==> config.mk <==
export PLATFORM = ihp-sg13g2
export DESIGN_NAME = qsys_gpo_bank
export DESIGN_NICKNAME = d
export VERILOG_FILES = /design/src/rtl/qsys_gpo_bank.sv
export SDC_FILE = /design/constraint.sdc
export NUM_CORES = 1
export LEC_CHECK = 0
export ABC_AREA = 1
export BUFFER_PORTS_ARGS = -buffer_cell sg13g2_buf_2
export CORE_MARGIN = 24
export CORE_UTILIZATION = 55
export DETAILED_ROUTE_END_ITERATION = 8
export PLACE_DENSITY = 0.8
export SKIP_LAST_GASP = 1
export SLEW_MARGIN = 20
export SYNTH_ARGS = -nofsm -noshare
export SYNTH_HDL_FRONTEND = slang
export SYNTH_SLANG_ARGS = --single-unit
==> constraint.sdc <==
create_clock -name csi_MCLK_clk -period 8.6 [get_ports csi_MCLK_clk]
set_clock_uncertainty 0.15 [all_clocks]
set_input_delay 0.86 -clock csi_MCLK_clk [delete_from_list [all_inputs] [get_ports csi_MCLK_clk]]
set_output_delay 0.86 -clock csi_MCLK_clk [all_outputs]
set_load 0.02 [all_outputs]
==> src/rtl/qsys_gpo_bank.sv <==
// qsys_gpo_bank
// Multi-channel general-purpose output bank on an Avalon-MM slave.
// Each of CHANNELS output words has DATA with SET/CLR/TOG write aliases,
// per-lane byte enables, a registered read path and, when the macro
// QSYS_GPO_PULSE_EN is defined, a per-channel one-shot pulse generator
// that temporarily inverts selected output bits for PLEN cycles.
//
// Ports:
//   csi_MCLK_clk         system clock
//   rsi_MRST_reset       asynchronous active-high reset
//   avs_Gpo_address      {channel, reg[2:0]}
//   avs_Gpo_read         read strobe
//   avs_Gpo_write        write strobe
//   avs_Gpo_byteenable   write byte lanes
//   avs_Gpo_writedata    write data
//   avs_Gpo_readdata     registered read data
//   avs_Gpo_waitrequest  stall
//   coe_GPO              outputs, channel c at [c*WIDTH +: WIDTH]
//
// Register map per channel:
//   0 DATA (RW), 1 SET, 2 CLR, 3 TOG (W, read back DATA),
//   4 PULSE (W, reads DATA), 5 PLEN (RW, 16 bit) -- 4/5 only with
//   QSYS_GPO_PULSE_EN; otherwise they behave like the unmapped regs 6/7.

module qsys_gpo_bank #(
    parameter int          CHANNELS   = 4,
    parameter int          WIDTH      = 32,
    parameter logic [31:0] RESET_VAL  = 32'h5A5A5A5A,
    parameter logic [15:0] PLEN_RESET = 16'd100
) (
    input  logic                          csi_MCLK_clk,
    input  logic                          rsi_MRST_reset,
    input  logic [$clog2(CHANNELS)+2:0]   avs_Gpo_address,
    input  logic                          avs_Gpo_read,
    input  logic                          avs_Gpo_write,
    input  logic [3:0]                    avs_Gpo_byteenable,
    input  logic [31:0]                   avs_Gpo_writedata,
    output logic [31:0]                   avs_Gpo_readdata,
    output logic                          avs_Gpo_waitrequest,
    output logic [CHANNELS*WIDTH-1:0]     coe_GPO
);

    localparam logic [2:0] REG_DATA  = 3'd0;
    localparam logic [2:0] REG_SET   = 3'd1;
    localparam logic [2:0] REG_CLR   = 3'd2;
    localparam logic [2:0] REG_TOG   = 3'd3;
`ifdef QSYS_GPO_PULSE_EN
    localparam logic [2:0] REG_PULSE = 3'd4;
    localparam logic [2:0] REG_PLEN  = 3'd5;
`endif

    typedef enum logic {
        IDLE,
        RD_WAIT
    } rdState_t;

    rdState_t          state;
    rdState_t          nextState;
    logic              readStart;
    logic              rstWait;
    logic              wrAccept;
    logic [4:0]        chanSel;
    logic [2:0]        regSel;
    logic [31:0]       laneMask32;
    logic [WIDTH-1:0]  laneMask;
    logic [WIDTH-1:0]  wdMasked;
    logic [31:0]       readValue;
    logic [WIDTH-1:0]  dataReg [CHANNELS];

`ifdef QSYS_GPO_PULSE_EN
    logic [15:0]       plenReg  [CHANNELS];
    logic [15:0]       pcntReg  [CHANNELS];
    logic [WIDTH-1:0]  pmaskReg [CHANNELS];
`endif

    // Channel numbers that do not exist simply never match any channel
    // in the per-channel loops below, so they are ignored on write and
    // read back as zero without a separate range check.
    assign chanSel    = 5'(avs_Gpo_address >> 3);
    assign regSel     = avs_Gpo_address[2:0];
    assign laneMask32 = {{8{avs_Gpo_byteenable[3]}}, {8{avs_Gpo_byteenable[2]}},
                         {8{avs_Gpo_byteenable[1]}}, {8{avs_Gpo_byteenable[0]}}};
    assign laneMask   = laneMask32[WIDTH-1:0];
    assign wdMasked   = avs_Gpo_writedata[WIDTH-1:0] & laneMask;

    // Writes are taken only once the slave has left its reset stall, so a
    // master that saw waitrequest high never gets a write applied twice.
    assign wrAccept   = avs_Gpo_write && !rstWait;

    // Holds waitrequest high through reset and releases it on the first
    // clock edge after reset deasserts.
    always_ff @(posedge csi_MCLK_clk or posedge rsi_MRST_reset) begin
        if (rsi_MRST_reset) begin
            rstWait <= 1'b1;
        end else begin
            rstWait <= 1'b0;
        end
    end

    // Read handshake state register.
    always_ff @(posedge csi_MCLK_clk or posedge rsi_MRST_reset) begin
        if (rsi_MRST_reset) begin
            state <= IDLE;
        end else begin
            state <= nextState;
        end
    end

    // A read stalls for one cycle while the data is captured, then completes
    // in RD_WAIT. A simultaneous write takes priority and the read is dropped.
    always_comb begin
        nextState           = state;
        readStart           = 1'b0;
        avs_Gpo_waitrequest = rstWait;
        case (state)
            IDLE: begin
                if (avs_Gpo_read && !avs_Gpo_write && !rstWait) begin
                    nextState           = RD_WAIT;
                    readStart           = 1'b1;
                    avs_Gpo_waitrequest = 1'b1;
                end
            end
            RD_WAIT: begin
                nextState = IDLE;
            end
        endcase
    end

    // Read mux: selects the addressed register, zero for anything unmapped.
    always_comb begin
        readValue = '0;
        for (int c = 0; c < CHANNELS; c++) begin
            if (chanSel == 5'(c)) begin
                case (regSel)
                    REG_DATA, REG_SET, REG_CLR, REG_TOG: readValue = 32'(dataReg[c]);
`ifdef QSYS_GPO_PULSE_EN
                    REG_PULSE: readValue = 32'(dataReg[c]);
                    REG_PLEN:  readValue = {16'h0000, plenReg[c]};
`endif
                    default: readValue = '0;
                endcase
            end
        end
    end

    // Read data is captured on the edge that ends the stall cycle and held
    // until the next read.
    always_ff @(posedge csi_MCLK_clk or posedge rsi_MRST_reset) begin
        if (rsi_MRST_reset) begin
            avs_Gpo_readdata <= '0;
        end else if (readStart) begin
            avs_Gpo_readdata <= readValue;
        end
    end

    // DATA update: plain write merges by byte lane, the aliases apply the
    // lane-masked write data as an OR, AND-NOT or XOR mask.
    always_ff @(posedge csi_MCLK_clk or posedge rsi_MRST_reset) begin
        if (rsi_MRST_reset) begin
            for (int c = 0; c < CHANNELS; c++) begin
                dataReg[c] <= RESET_VAL[WIDTH-1:0];
            end
        end else if (wrAccept) begin
            for (int c = 0; c < CHANNELS; c++) begin
                if (chanSel == 5'(c)) begin
                    case (regSel)
                        REG_DATA: dataReg[c] <= (dataReg[c] & ~laneMask) | wdMasked;
                        REG_SET:  dataReg[c] <= dataReg[c] | wdMasked;
                        REG_CLR:  dataReg[c] <= dataReg[c] & ~wdMasked;
                        REG_TOG:  dataReg[c] <= dataReg[c] ^ wdMasked;
                        default:  dataReg[c] <= dataReg[c];
                    endcase
                end
            end
        end
    end

`ifdef QSYS_GPO_PULSE_EN
    // Pulse generator: a PULSE write ORs its mask into PMASK and (re)loads the
    // counter with PLEN; the mask drops on the edge where the counter goes
    // from 1 to 0, so the inversion lasts exactly PLEN cycles. A retrigger
    // takes priority over that final countdown step. PLEN changes only take
    // effect at the next PULSE because the counter copies PLEN at load time.
    always_ff @(posedge csi_MCLK_clk or posedge rsi_MRST_reset) begin
        if (rsi_MRST_reset) begin
            for (int c = 0; c < CHANNELS; c++) begin
                plenReg[c]  <= PLEN_RESET;
                pcntReg[c]  <= '0;
                pmaskReg[c] <= '0;
            end
        end else begin
            for (int c = 0; c < CHANNELS; c++) begin
                if (wrAccept && chanSel == 5'(c) && regSel == REG_PULSE && plenReg[c] != 16'd0) begin
                    pmaskReg[c] <= pmaskReg[c] | wdMasked;
                    pcntReg[c]  <= plenReg[c];
                end else if (pcntReg[c] != 16'd0) begin
                    pcntReg[c] <= pcntReg[c] - 16'd1;
                    if (pcntReg[c] == 16'd1) begin
                        pmaskReg[c] <= '0;
                    end
                end
                if (wrAccept && chanSel == 5'(c) && regSel == REG_PLEN) begin
                    if (avs_Gpo_byteenable[0]) begin
                        plenReg[c][7:0] <= avs_Gpo_writedata[7:0];
                    end
                    if (avs_Gpo_byteenable[1]) begin
                        plenReg[c][15:8] <= avs_Gpo_writedata[15:8];
                    end
                end
            end
        end
    end
`endif

    // Outputs are driven purely from registered state.
    always_comb begin
        coe_GPO = '0;
        for (int c = 0; c < CHANNELS; c++) begin
`ifdef QSYS_GPO_PULSE_EN
            coe_GPO[c*WIDTH +: WIDTH] = dataReg[c] ^ pmaskReg[c];
`else
            coe_GPO[c*WIDTH +: WIDTH] = dataReg[c];
`endif
        end
    end

endmodule

======== Word level (Yosys, flattened, before mapping) ========
Cells that the tools add are included.
word-level totals
  bits in registers ....................... 162
  bits of input ports ..................... 45
  logic and storage cells ................. 67
cells by class
  eq/ne operators ......................... 6
  muxes and demuxes ....................... 17
  bitwise gates (word level) .............. 24
  reductions and logical operators ........ 13
operator list
  cell                                            count
  one-hot mux 32 bit (4 select lines)             4
  AND 32 bit                                      9
  two-way mux 32 bit                              8
  OR 32 bit                                       8
  XOR 32 bit                                      4
  NOT 32 bit                                      2
  AND reduction 3 bit                             4
  == test 3 x 2 -> 1 bit (second input constant)  2
  zero test 5 bit                                 1
  == test 2 bit (second input constant)           2
  two-way mux 1 bit                               4
  nonzero test 4 bit                              1
  OR reduction 4 bit                              1
  == test 3 x 1 -> 1 bit (second input constant)  1
  logical AND 1 bit                               3
  zero test 3 bit                                 1
  == test 2 x 1 -> 1 bit (second input constant)  1
  zero test 1 bit                                 2
  one-hot mux 1 bit (2 select lines)              1
  NOT 1 bit                                       1

======== Longest topological paths before layout ========
Gate-level depths: netlist (run 1).
  depth in word-level cells ............... 7
  depth in mapped cells ................... 10

======== Worst setup path after synthesis (run 1) ========
Ideal clock, no wire load.
  path kind ............................... input-to-output
  start ................................... input avs_Gpo_write
  end ..................................... output avs_Gpo_waitrequest
  data arrival time ....................... 1,324 ps
  data required time ...................... 7,590 ps
  path slack .............................. 6,266 ps
  stages on the path ...................... 5
  path buffers ............................ 2
  cells stage by stage .................... nor2_1 > nand3_1 > buf_2 > buf_1 > nand2_1
on the way
  longest elaborated chain between the ends .. 5
RTL lines
  item                            line  source
  from (decl)                     35    input logic avs_Gpo_write,
  zero test 1 bit                 117   if (avs_Gpo_read && !avs_Gpo_write && !rstWait) begin
  logical AND 1 bit (2 in a row)  117
  two-way mux 1 bit               117
  two-way mux 1 bit               115   case (state)
  to (decl)                       39    output logic avs_Gpo_waitrequest,
Every way passes these cells.

======== Final worst setup path (run 1) ========
Ends and elaborated chain as after synthesis.

==> summary.md, run 1 <==
| Metric | Value |
|---|---|
| Router iterations before antenna repair | 5 |
| Cts bufs inserted | 49 |
| Clock Latency Late Sink | 0.37 ns |
| Die X-Extent | 231.8 um |
| H-tree depth | 5 |
| Die Y-Extent | 231.8 um |
| Placed insts | 1756 |
| First-pass GRT wire length | 73930 um |
| CTS tree | done |
| Fmax | 412.1 MHz |
| Fin crit period | 2.426 ns |
| Core ar. | 0.03258 mm^2 |
| Largest net degree at the start of global routing | 17 |
| Post-route DRC violation count | 0 |
| Iter 0 DRT Violations | 703 |
| Antenna-violating nets left | 0 |
| CP endpoint kind | output port |
| Post-Syn Area | 0.01857 mm^2 |
| LEAKAGE | 784.4 nW |
| Synth unique cells | 18 |
| Syn nets | 1543 |
| Fin area | 0.02189 mm^2 |
| Root Driver | buf_8 |
| Syn avg cell area | 12.40 um^2 |
| Global Route Usage Sum | 11.79% |
| Synthesized instance count | 1498 |
| Number of global-route vias before repair | 10231 |
| Relative slew slack | 81.98% |
| Rows | 47 |
| Final setup vio count | 0 |
| Failing checks | fanout limit |
| Synth Register Bits | 162 |
| WS Path Type | in -> out |
| Setup bufs post-CTS | 0 |
| Commonest non-fill, non-tap cells in the layout | nand2_1 (676), nor2_1 (211), buf_2 (205), dfrbpq_1 (162), a21oi_1 (144) |
| Buffer depth of the longest clock path | 3 |
| HPWL after DPL | 38400 um |
| Power Total | 0.002722 W |
| Share of layout cells above drive strength 1 | 14.83% |
| Fin Hold WS | 0.1401 ns |
| Wire per inst | 27.25 um |
| IO Pins | 206 |
| Vias | 10838 |
| Crit start category | input pin |
| Worst EP required | 7.59 ns |
| Num Clock Sinks | 162 |
| Register area share after synthesis | 42.74% |
| DR vias/cell | 5.998 |
| Status | finished with violations |
| TNS Setup | 0 ns |
| Port Buffer Count | 205 |
| Global placement routability congestion | 0.5602 |
| Initial antenna violation count | 0 |
| Crit path max fanout | 6 |
| Grt total ovfl | 0 |
| Hold/Removal Path Class | reg -> reg |
| PwrDens | 124.4 mW/mm^2 |
| Final wirelength | 49240 um |
| Die ar. | 0.05371 mm^2 |
| Crit path DAT | 1.42 ns |
| Ant diodes | 0 |
| RSZ-0062 raised after global routing | no |
| Layout area overhead | 17.88% |
| Post-Place Cell Area | 0.02038 mm^2 |
| Slew of the pin with the lowest slew margin | 0.4519 ns |
| Warnings, synthesis | 1 |
| Tapcell Cnt | 0 |
| Hold-fix buffers, CTS | 0 |
| Max-slew violation count | 0 |
| Initial Util | 57.01% |
| PostCTS Resize Cnt | 0 |
| Fin cells | 1807 |
| Reg clk slew, reported paths | 0.03 ns |
| Final Hold Viols | 0 |
| Commonest non-fill, non-tap cell in the layout | nand2_1 |
| Layout Nets | 1852 |
| Max-fanout violation count | 1 |
| Tcrit/Tclk final | 28.21% |
| Max IR drop VDD | 3.231 mV |
| Maxcap violations | 0 |
## power by group
part	switching, W	internal (W)
clock	0.000259	0.000552
combinational	0.000364	0.000209
sequential	0.000103	0.00123
total	0.000725	0.00200
## critical path: stages
cell and delay [ns]:
buf_2 0.06, nor2_1 0.06, nand3_1 0.24, nand2_1 0.08, buf_2 0.12
## registers in the layout, summed over array words and instances, names as in the netlist
signal,count
rstWait,1
avs_Gpo_readdata,32
coe_GPO,128
state,1
## metrics by stage
step,util [%],worst slack (ns)
after detailed placement,62.55,5.956
after floorplan,-,4.626
final,67.20,6.174
after global routing,67.20,6.120
after global placement,62.55,6.011
after CTS,67.20,6.163
## layer usage
layer / track usage, % / vias up / wire, um / part of all wire [%]
Metal2: 29.63 / 4919 / 24340 / 49
Metal3: 18.51 / 452 / 21860 / 44
Metal4: 0.2010 / 4 / 2986 / 6.1
Metal1: - / 5463 / - / -
Metal5: 0 / - / 49 / 0.10
## synth_stat cells
| cell type | n | area share (%) |
|---|---|---|
| a21oi_1 | 144 | 7.0 |
| a22oi_1 | 48 | 2.8 |
| buf_1 | 21 | 0.82 |
| buf_2 | 35 | 1.7 |
| buf_4 | 18 | 1.4 |
| buf_8 | 15 | 1.9 |
| dfrbpq_1 | 162 | 43 |
| inv_1 | 67 | 2.0 |
| inv_2 | 6 | 0.23 |
| inv_4 | 1 | 0.059 |
| nand2_1 | 676 | 26 |
| nand2_2 | 5 | 0.29 |
| nand3_1 | 5 | 0.24 |
| nor2_1 | 211 | 8.2 |
| nor2_2 | 2 | 0.12 |
| nor2b_1 | 17 | 0.83 |
| nor3_1 | 64 | 3.1 |
| tiehi | 1 | 0.039 |
## layout make-up
cell class	instances	area, um^2
clock inverters	2	10.89
flip-flops and latches	162	7936
inverters	74	419.1
multi-input cells	1172	9123
clock buffers	49	1504
fillers	1734	10690
tie cells	1	7.258
repair buffers	347	2890
## final timing paths
path | start | depth (start not counted) | slack [ns] | end
max | avs_Gpo_write | 5 | 6.17 | avs_Gpo_waitrequest
max in group asynchronous | rsi_MRST_reset | 7 | 6.39 | avs_Gpo_readdata[12]
min | avs_Gpo_readdata[1] | 2 | 0.14 | avs_Gpo_readdata[1]
min in group asynchronous | rsi_MRST_reset | 2 | 0.69 | coe_GPO[93]
max reg2reg | rstWait | 9 | 7.00 | coe_GPO[109]
min reg2reg | avs_Gpo_readdata[1] | 2 | 0.14 | avs_Gpo_readdata[1]
## cells by family after synthesis
| logic type | Yosys count | share of synthesized area, % |
|---|---|---|
| simple gates | 980 | 39.28 |
| other cells | 1 | 0.03909 |
| buf+inv | 163 | 8.100 |
| compound gates | 192 | 9.840 |
| flops | 162 | 42.74 |
(Power assumes the default switching activity.)
==> inputs of run 2 (changes only) <==
- ABC_AREA: 1 -> 0
- CORE_UTILIZATION: 55 -> 51
- PLACE_DENSITY: 0.8 -> 0.79
- clock period: 8.6 -> 2 ns (I/O delays scaled with it)
==> run 2 against run 1 <==
The run still ends with fanout limit unresolved. Final area decreased by 5.8%. Clock-buffer cell count unchanged. Critical endpoint unchanged. Total power rose to 3.9 times the previous value. Highest routed layer unchanged. Global-route usage down 0.85 points. First-iteration DRC count is 3.1% lower.
==> summary.md, run 2 <==
| Metric | Value |
|---|---|
| CP endpoint kind | output port |
| HPWL after DPL | 34340 um |
| Worst EP required | 1.65 ns |
| CTS tree | done |
| Commonest non-fill, non-tap cells in the layout | o21ai_1 (224), buf_2 (215), dfrbpq_1 (162), buf_1 (135), nand2_1 (87) |
| Failing checks | fanout limit |
| Post-Syn Area | 0.01673 mm^2 |
| RSZ-0062 raised after global routing | no |
| Area of the multi-input gates | 0.007428 mm^2 |
| Ranking of synthesized cells by area | dfrbpq_1 (47%), o21ai_1 (12%), mux4_1 (7.3%), a21oi_1 (4.3%), a22oi_1 (4.1%) |
| Final wirelength | 44160 um |
| Crit path max fanout | 8 |
| Worst R2R End | avs_Gpo_readdata[4] |
| Iter 0 DRT Violations | 681 |
| Synth Register Bits | 162 |
| Vias | 9123 |
| Critical R2R Launch | state |
| Port Buffer Count | 205 |
| R2R Setup Slk | 0.38 ns |
| Die ar. | 0.05251 mm^2 |
| Global placement routability congestion | 0.5241 |
| Max FFs per register | 128 |
| Antenna-violating nets left | 0 |
| Core ar. | 0.03215 mm^2 |
| Fin crit period | 1.708 ns |
| Final setup margin | 0.2915 ns |
| TNS Setup | 0 ns |
| Crit start category | input pin |
| Clock Latency Late Sink | 0.37 ns |
| Rows | 47 |
| Relative slew slack | 81.15% |
| Share of layout cells above drive strength 1 | 20.46% |
| Sequential Area | 0.007936 mm^2 |
| Final Hold Viols | 0 |
| Global Route Usage Sum | 10.93% |
| Reg clk slew, reported paths | 0.03 ns |
| Fmax | 585.3 MHz |
| Layout Nets | 1428 |
| Most frequent cell after synthesis | o21ai_1 |
| Tcrit/Tclk final | 85.42% |
| Maxcap violations | 0 |
| Register area share after synthesis | 47.43% |
| Initial antenna violation count | 0 |
| Commonest cells in the synthesized netlist | o21ai_1 (224), dfrbpq_1 (162), nand2_1 (87) |
| H-tree depth | 5 |
| Top-area cell type share of the netlist area | 47.43% |
| Num Clock Sinks | 162 |
| Status | finished with violations |
| Warnings, synthesis | 1 |
| Max IR drop VDD | 5.842 mV |
| Largest net degree at the start of global routing | 17 |
| Max-fanout violation count | 1 |
| Synth unique cells | 26 |
| Root Driver | buf_8 |
| Grt total ovfl | 0 |
| Worst r2r path cells | 7 |
| Commonest non-fill, non-tap cell in the layout | o21ai_1 |
| Syn nets | 1101 |
| LEAKAGE | 869.4 nW |
| Router iterations before antenna repair | 4 |
| Synthesized instance count | 1056 |
| WS Path Type | in -> out |
| Worst hold path endpoint | coe_GPO[127] |
| Number of global-route vias before repair | 8718 |
| Buffer depth of the longest clock path | 3 |
| Ant diodes | 0 |
| Hold path depth | 4 |
| Die X-Extent | 229.1 um |
| Hold Path Origin | avs_Gpo_writedata[31] |
| Syn avg cell area | 15.85 um^2 |
| Synth Flop Type | dfrbpq_1 |
| Setup bufs post-CTS | 0 |
| Post-route DRC violation count | 0 |
| Wire per inst | 31.93 um |
| PwrDens | 512.7 mW/mm^2 |
| Initial Util | 52.05% |
| Layout area overhead | 23.25% |
| Final setup vio count | 0 |
| Fillers | 1621 |
| First-pass GRT wire length | 65460 um |
| Tapcell Cnt | 0 |
| Pre-CTS WS | 0.4316 ns |
| Hold/Removal Path Class | in -> reg |
| Die Y-Extent | 229.1 um |
| Crit path DAT | 1.36 ns |
| Max-slew violation count | 0 |
| Cts bufs inserted | 49 |
| Cell taking the most area after synthesis | dfrbpq_1 |
| IO Pins | 206 |
| DR vias/cell | 6.597 |
| Slew of the pin with the lowest slew margin | 0.4727 ns |
[run 2: critical path: stages]
cell and delay, ns:
dlygate4sd3_1 0.37, buf_2 0.08, nand3_1 0.05, buf_1 0.19, buf_1 0.21, nand2_1 0.13
buf_2 0.13
[run 2: logic make-up after synthesis]
logic type	after synthesis	share of synthesized area, %
mux	32	7.287
other cells	1	0.04338
compound gates	384	21.85
buf+inv	170	8.144
flops	162	47.43
simple gates	307	15.25
[run 2: cell type report]
type	count	share of cell area [%]
sequential	162	38.48
clock inverter	2	0.05278
multi-input combinational	723	36.02
tie	1	0.03519
timing repair buffer	376	16.27
clock buffer	49	7.293
inverter	70	1.856
[run 2: how the worst max path moves through the flow]
stage / from / slack, ns / cells past startpoint / end
global placement: avs_Gpo_address[3] / 0.45 / 6 / coe_GPO[9]
floorplan: rsi_MRST_reset / 0.04 / 1 / avs_Gpo_readdata[0]
CTS: avs_Gpo_read / 0.31 / 7 / avs_Gpo_waitrequest
global route: avs_Gpo_read / 0.25 / 7 / avs_Gpo_waitrequest
detailed placement: avs_Gpo_address[4] / 0.43 / 7 / coe_GPO[56]
finish: avs_Gpo_read / 0.29 / 7 / avs_Gpo_waitrequest
[run 2: routing by layer]
layer	global-route usage [%]	up-vias	wire, um
Metal4	0.9656	3	3206
Metal5	0	-	12
Metal1	-	4442	-
Metal3	16.17	436	18750
Metal2	27.99	4242	22190
[run 2: power breakdown]
part           internal (W)  switching, W  total (W)
clock               0.00237       0.00108    0.00346
combinational      0.000708       0.00107    0.00177
sequential          0.00502      0.000325    0.00534
total               0.00810       0.00247     0.0106
[run 2: what timing repair did]
action | 4_1_cts | 5_1_grt
endpoints found under the hold margin | 78 | 0
hold buffers | 26 | 0
gates resized for setup | 0 | 0
[run 2: per-stage QoR]
stage | std cells | hold WS (ns) | util (%) | total power, W | instance area, um^2
floorplan | 1056 | 0.1720 | - | 0.006305 | 16740
global placement | 1306 | 0.1253 | 58.12 | 0.007070 | 18680
detailed placement | 1306 | 0.1261 | 58.12 | 0.007118 | 18680
CTS | 1383 | 0.00004674 | 64.15 | 0.01059 | 20620
global route | 1383 | 0.006387 | 64.15 | 0.01094 | 20620
finish | 1383 | 0.007153 | 64.15 | 0.01057 | 20620
==> inputs of run 3 (changes only) <==
- CORE_UTILIZATION: 51 -> 55
- PLACE_DENSITY: 0.79 -> 0.81
- clock period: 2 -> 2.05 ns (I/O delays scaled with it)
==> run 3 against run 2 <==
The flow still finishes with violations (fanout limit). Sequential cell count is the same. Register-to-register slack gained 0.19 ns. Critical path depth shrank 3. Clock-buffer cell count is the same. Die area shrank 5.8%. Final area shrank 0.71%. Worst setup slack gained 0.15 ns. First-iteration DRC count grew 0.29%. Sequential power shrank 2%. Worst hold slack gained 0.016 ns. Global-route usage grew 0.78 points. Total power shrank 2.4%. Critical endpoint unchanged.
==> summary.md, run 3 (synthesis gave the netlist of run 2 again) <==
| Metric | Value |
|---|---|
| Status | finished with violations |
| Failing checks | fanout limit |
| Reg clk slew, reported paths | 0.03 ns |
| Largest incremental delay on the critical path | 0.22 ns |
| H-tree depth | 5 |
| Hold path depth | 4 |
| Max stage delay cell, worst path | dfrbpq_1 |
| Vias | 9126 |
| Num Clock Sinks | 162 |
| Max-fanout violation count | 1 |
| Worst Setup SP | rstWait |
| R2R Setup Slk | 0.57 ns |
| Worst EP required | 1.69 ns |
| End of the critical path | avs_Gpo_waitrequest |
| Rows | 45 |
| Port Buffer Count | 205 |
| IO Pins | 206 |
| CP endpoint kind | output port |
| Wire per inst | 32.35 um |
| Placed insts | 1297 |
| Initial Util | 56.46% |
| Final setup vio count | 0 |
| Final setup margin | 0.4422 ns |
| Max-slew violation count | 0 |
| HPWL after DPL | 34310 um |
| Tcrit/Tclk final | 78.43% |
| Die Y-Extent | 222.4 um |
| Worst R2R End | coe_GPO[106] |
| Largest net degree at the start of global routing | 17 |
| Tapcell Cnt | 0 |
| Relative slew slack | 82.16% |
| Crit path max fanout | 7 |
| Post-Place Cell Area | 0.01862 mm^2 |
| Layout Nets | 1414 |
| Fillers | 1370 |
| Max IR drop VDD | 16.55 mV |
| CP Buf/Inv Count | 2 |
| Cts bufs inserted | 49 |
| Global placement routability congestion | 0.5422 |
| Commonest non-fill, non-tap cells in the layout | o21ai_1 (224), buf_2 (215), dfrbpq_1 (162), buf_1 (126), nand2_1 (87) |
| Antenna-violating nets left | 0 |
| Critical-path cell list | nand3_1 -> buf_1 -> nand2_1 -> buf_2 |
| Initial antenna violation count | 0 |
| Post-route DRC violation count | 0 |
| Largest delay share family, worst path | simple AND/OR/NAND/NOR gates |
| Crit path DAT | 1.25 ns |
| Setup bufs post-CTS | 0 |
| PwrDens | 503.7 mW/mm^2 |
| Core ar. | 0.02964 mm^2 |
| Fin cells | 1369 |
| Iter 0 DRT Violations | 683 |
| Stages on worst setup path | 4 |
| Maxcap violations | 0 |
| Hold-fix buffers, CTS | 21 |
| First-pass GRT wire length | 66120 um |
| CTS tree | done |
| Ant diodes | 0 |
| Commonest non-fill, non-tap cell in the layout | o21ai_1 |
| TNS Setup | 0 ns |
| Final wirelength | 44290 um |
| Fin crit period | 1.608 ns |
| Max FFs per register | 128 |
| Number of global-route vias before repair | 8998 |
| Hold/Removal Path Class | in -> reg |
| Router iterations before antenna repair | 5 |
| Pre-CTS WS | 0.4943 ns |
| Fin Hold WS | 0.02318 ns |
| RSZ-0062 raised after global routing | no |
| Fmax | 622.0 MHz |
| Grt total ovfl | 0 |
| Worst r2r path cells | 6 |
| Root Driver | buf_8 |
| LEAKAGE | 731.2 nW |
| Die X-Extent | 222.4 um |
| Layout area overhead | 22.37% |
| PostCTS Resize Cnt | 0 |
| Final Hold Viols | 0 |
| Slew of the pin with the lowest slew margin | 0.4473 ns |
| Share of layout cells above drive strength 1 | 20.67% |
| Crit start category | flip-flop |
| Fin area | 0.02048 mm^2 |
| DR vias/cell | 6.666 |
| Die ar. | 0.04948 mm^2 |
| Clock Latency Late Sink | 0.37 ns |
| WS Path Type | reg -> out |
| Global Route Usage Sum | 11.71% |
| Critical R2R Launch | rstWait |
| Buffer depth of the longest clock path | 3 |
## run 3: layout make-up
| class | instances | area [um^2] | share of cell area [%] |
|---|---|---|---|
| sequential | 162 | 7936 | 38.76 |
| multi-input combinational | 723 | 7428 | 36.28 |
| timing repair buffer | 362 | 3208 | 15.67 |
| clock buffer | 49 | 1504 | 7.345 |
| inverter | 70 | 382.8 | 1.870 |
| clock inverter | 2 | 10.89 | 0.05316 |
| tie | 1 | 7.258 | 0.03544 |
## run 3: how the worst min path moves through the flow
stage / from / to / slack [ns]
floorplan: avs_Gpo_readdata[11] / avs_Gpo_readdata[11] / 0.17
global placement: avs_Gpo_readdata[17] / avs_Gpo_readdata[17] / 0.12
detailed placement: avs_Gpo_readdata[20] / avs_Gpo_readdata[20] / 0.13
CTS: avs_Gpo_writedata[30] / coe_GPO[62] / 0.0004
global route: avs_Gpo_writedata[8] / coe_GPO[40] / 0.003
finish: avs_Gpo_writedata[12] / coe_GPO[108] / 0.02
## run 3: routing by layer
metal / GRT usage, % / routed length [um] / vias to the layer above
Metal1: - / - / 4415
Metal3: 17.68 / 18990 / 423
Metal5: 0 / 14 / -
Metal4: 0.8881 / 2858 / 6
Metal2: 29.67 / 22430 / 4282
## run 3: tightest hold or removal path: stages
cell     delay (ns)
buf_2          0.07
nand2_1        0.08
nor2_1         0.06
a22oi_1        0.07
## run 3: where the power goes
| group | internal (W) | total, W | switching, W |
|---|---|---|---|
| logic | 0.000683 | 0.00171 | 0.00102 |
| registers | 0.00489 | 0.00521 | 0.000321 |
| clock network | 0.00232 | 0.00339 | 0.00108 |
## run 3: metrics by stage
stage                     util [%]  power (W)
after floorplan                  -   0.006152
after global placement       62.82   0.006876
after CTS                    69.09    0.01033
after detailed placement     62.82   0.006926
final                        69.09    0.01031
after global routing         69.09    0.01066
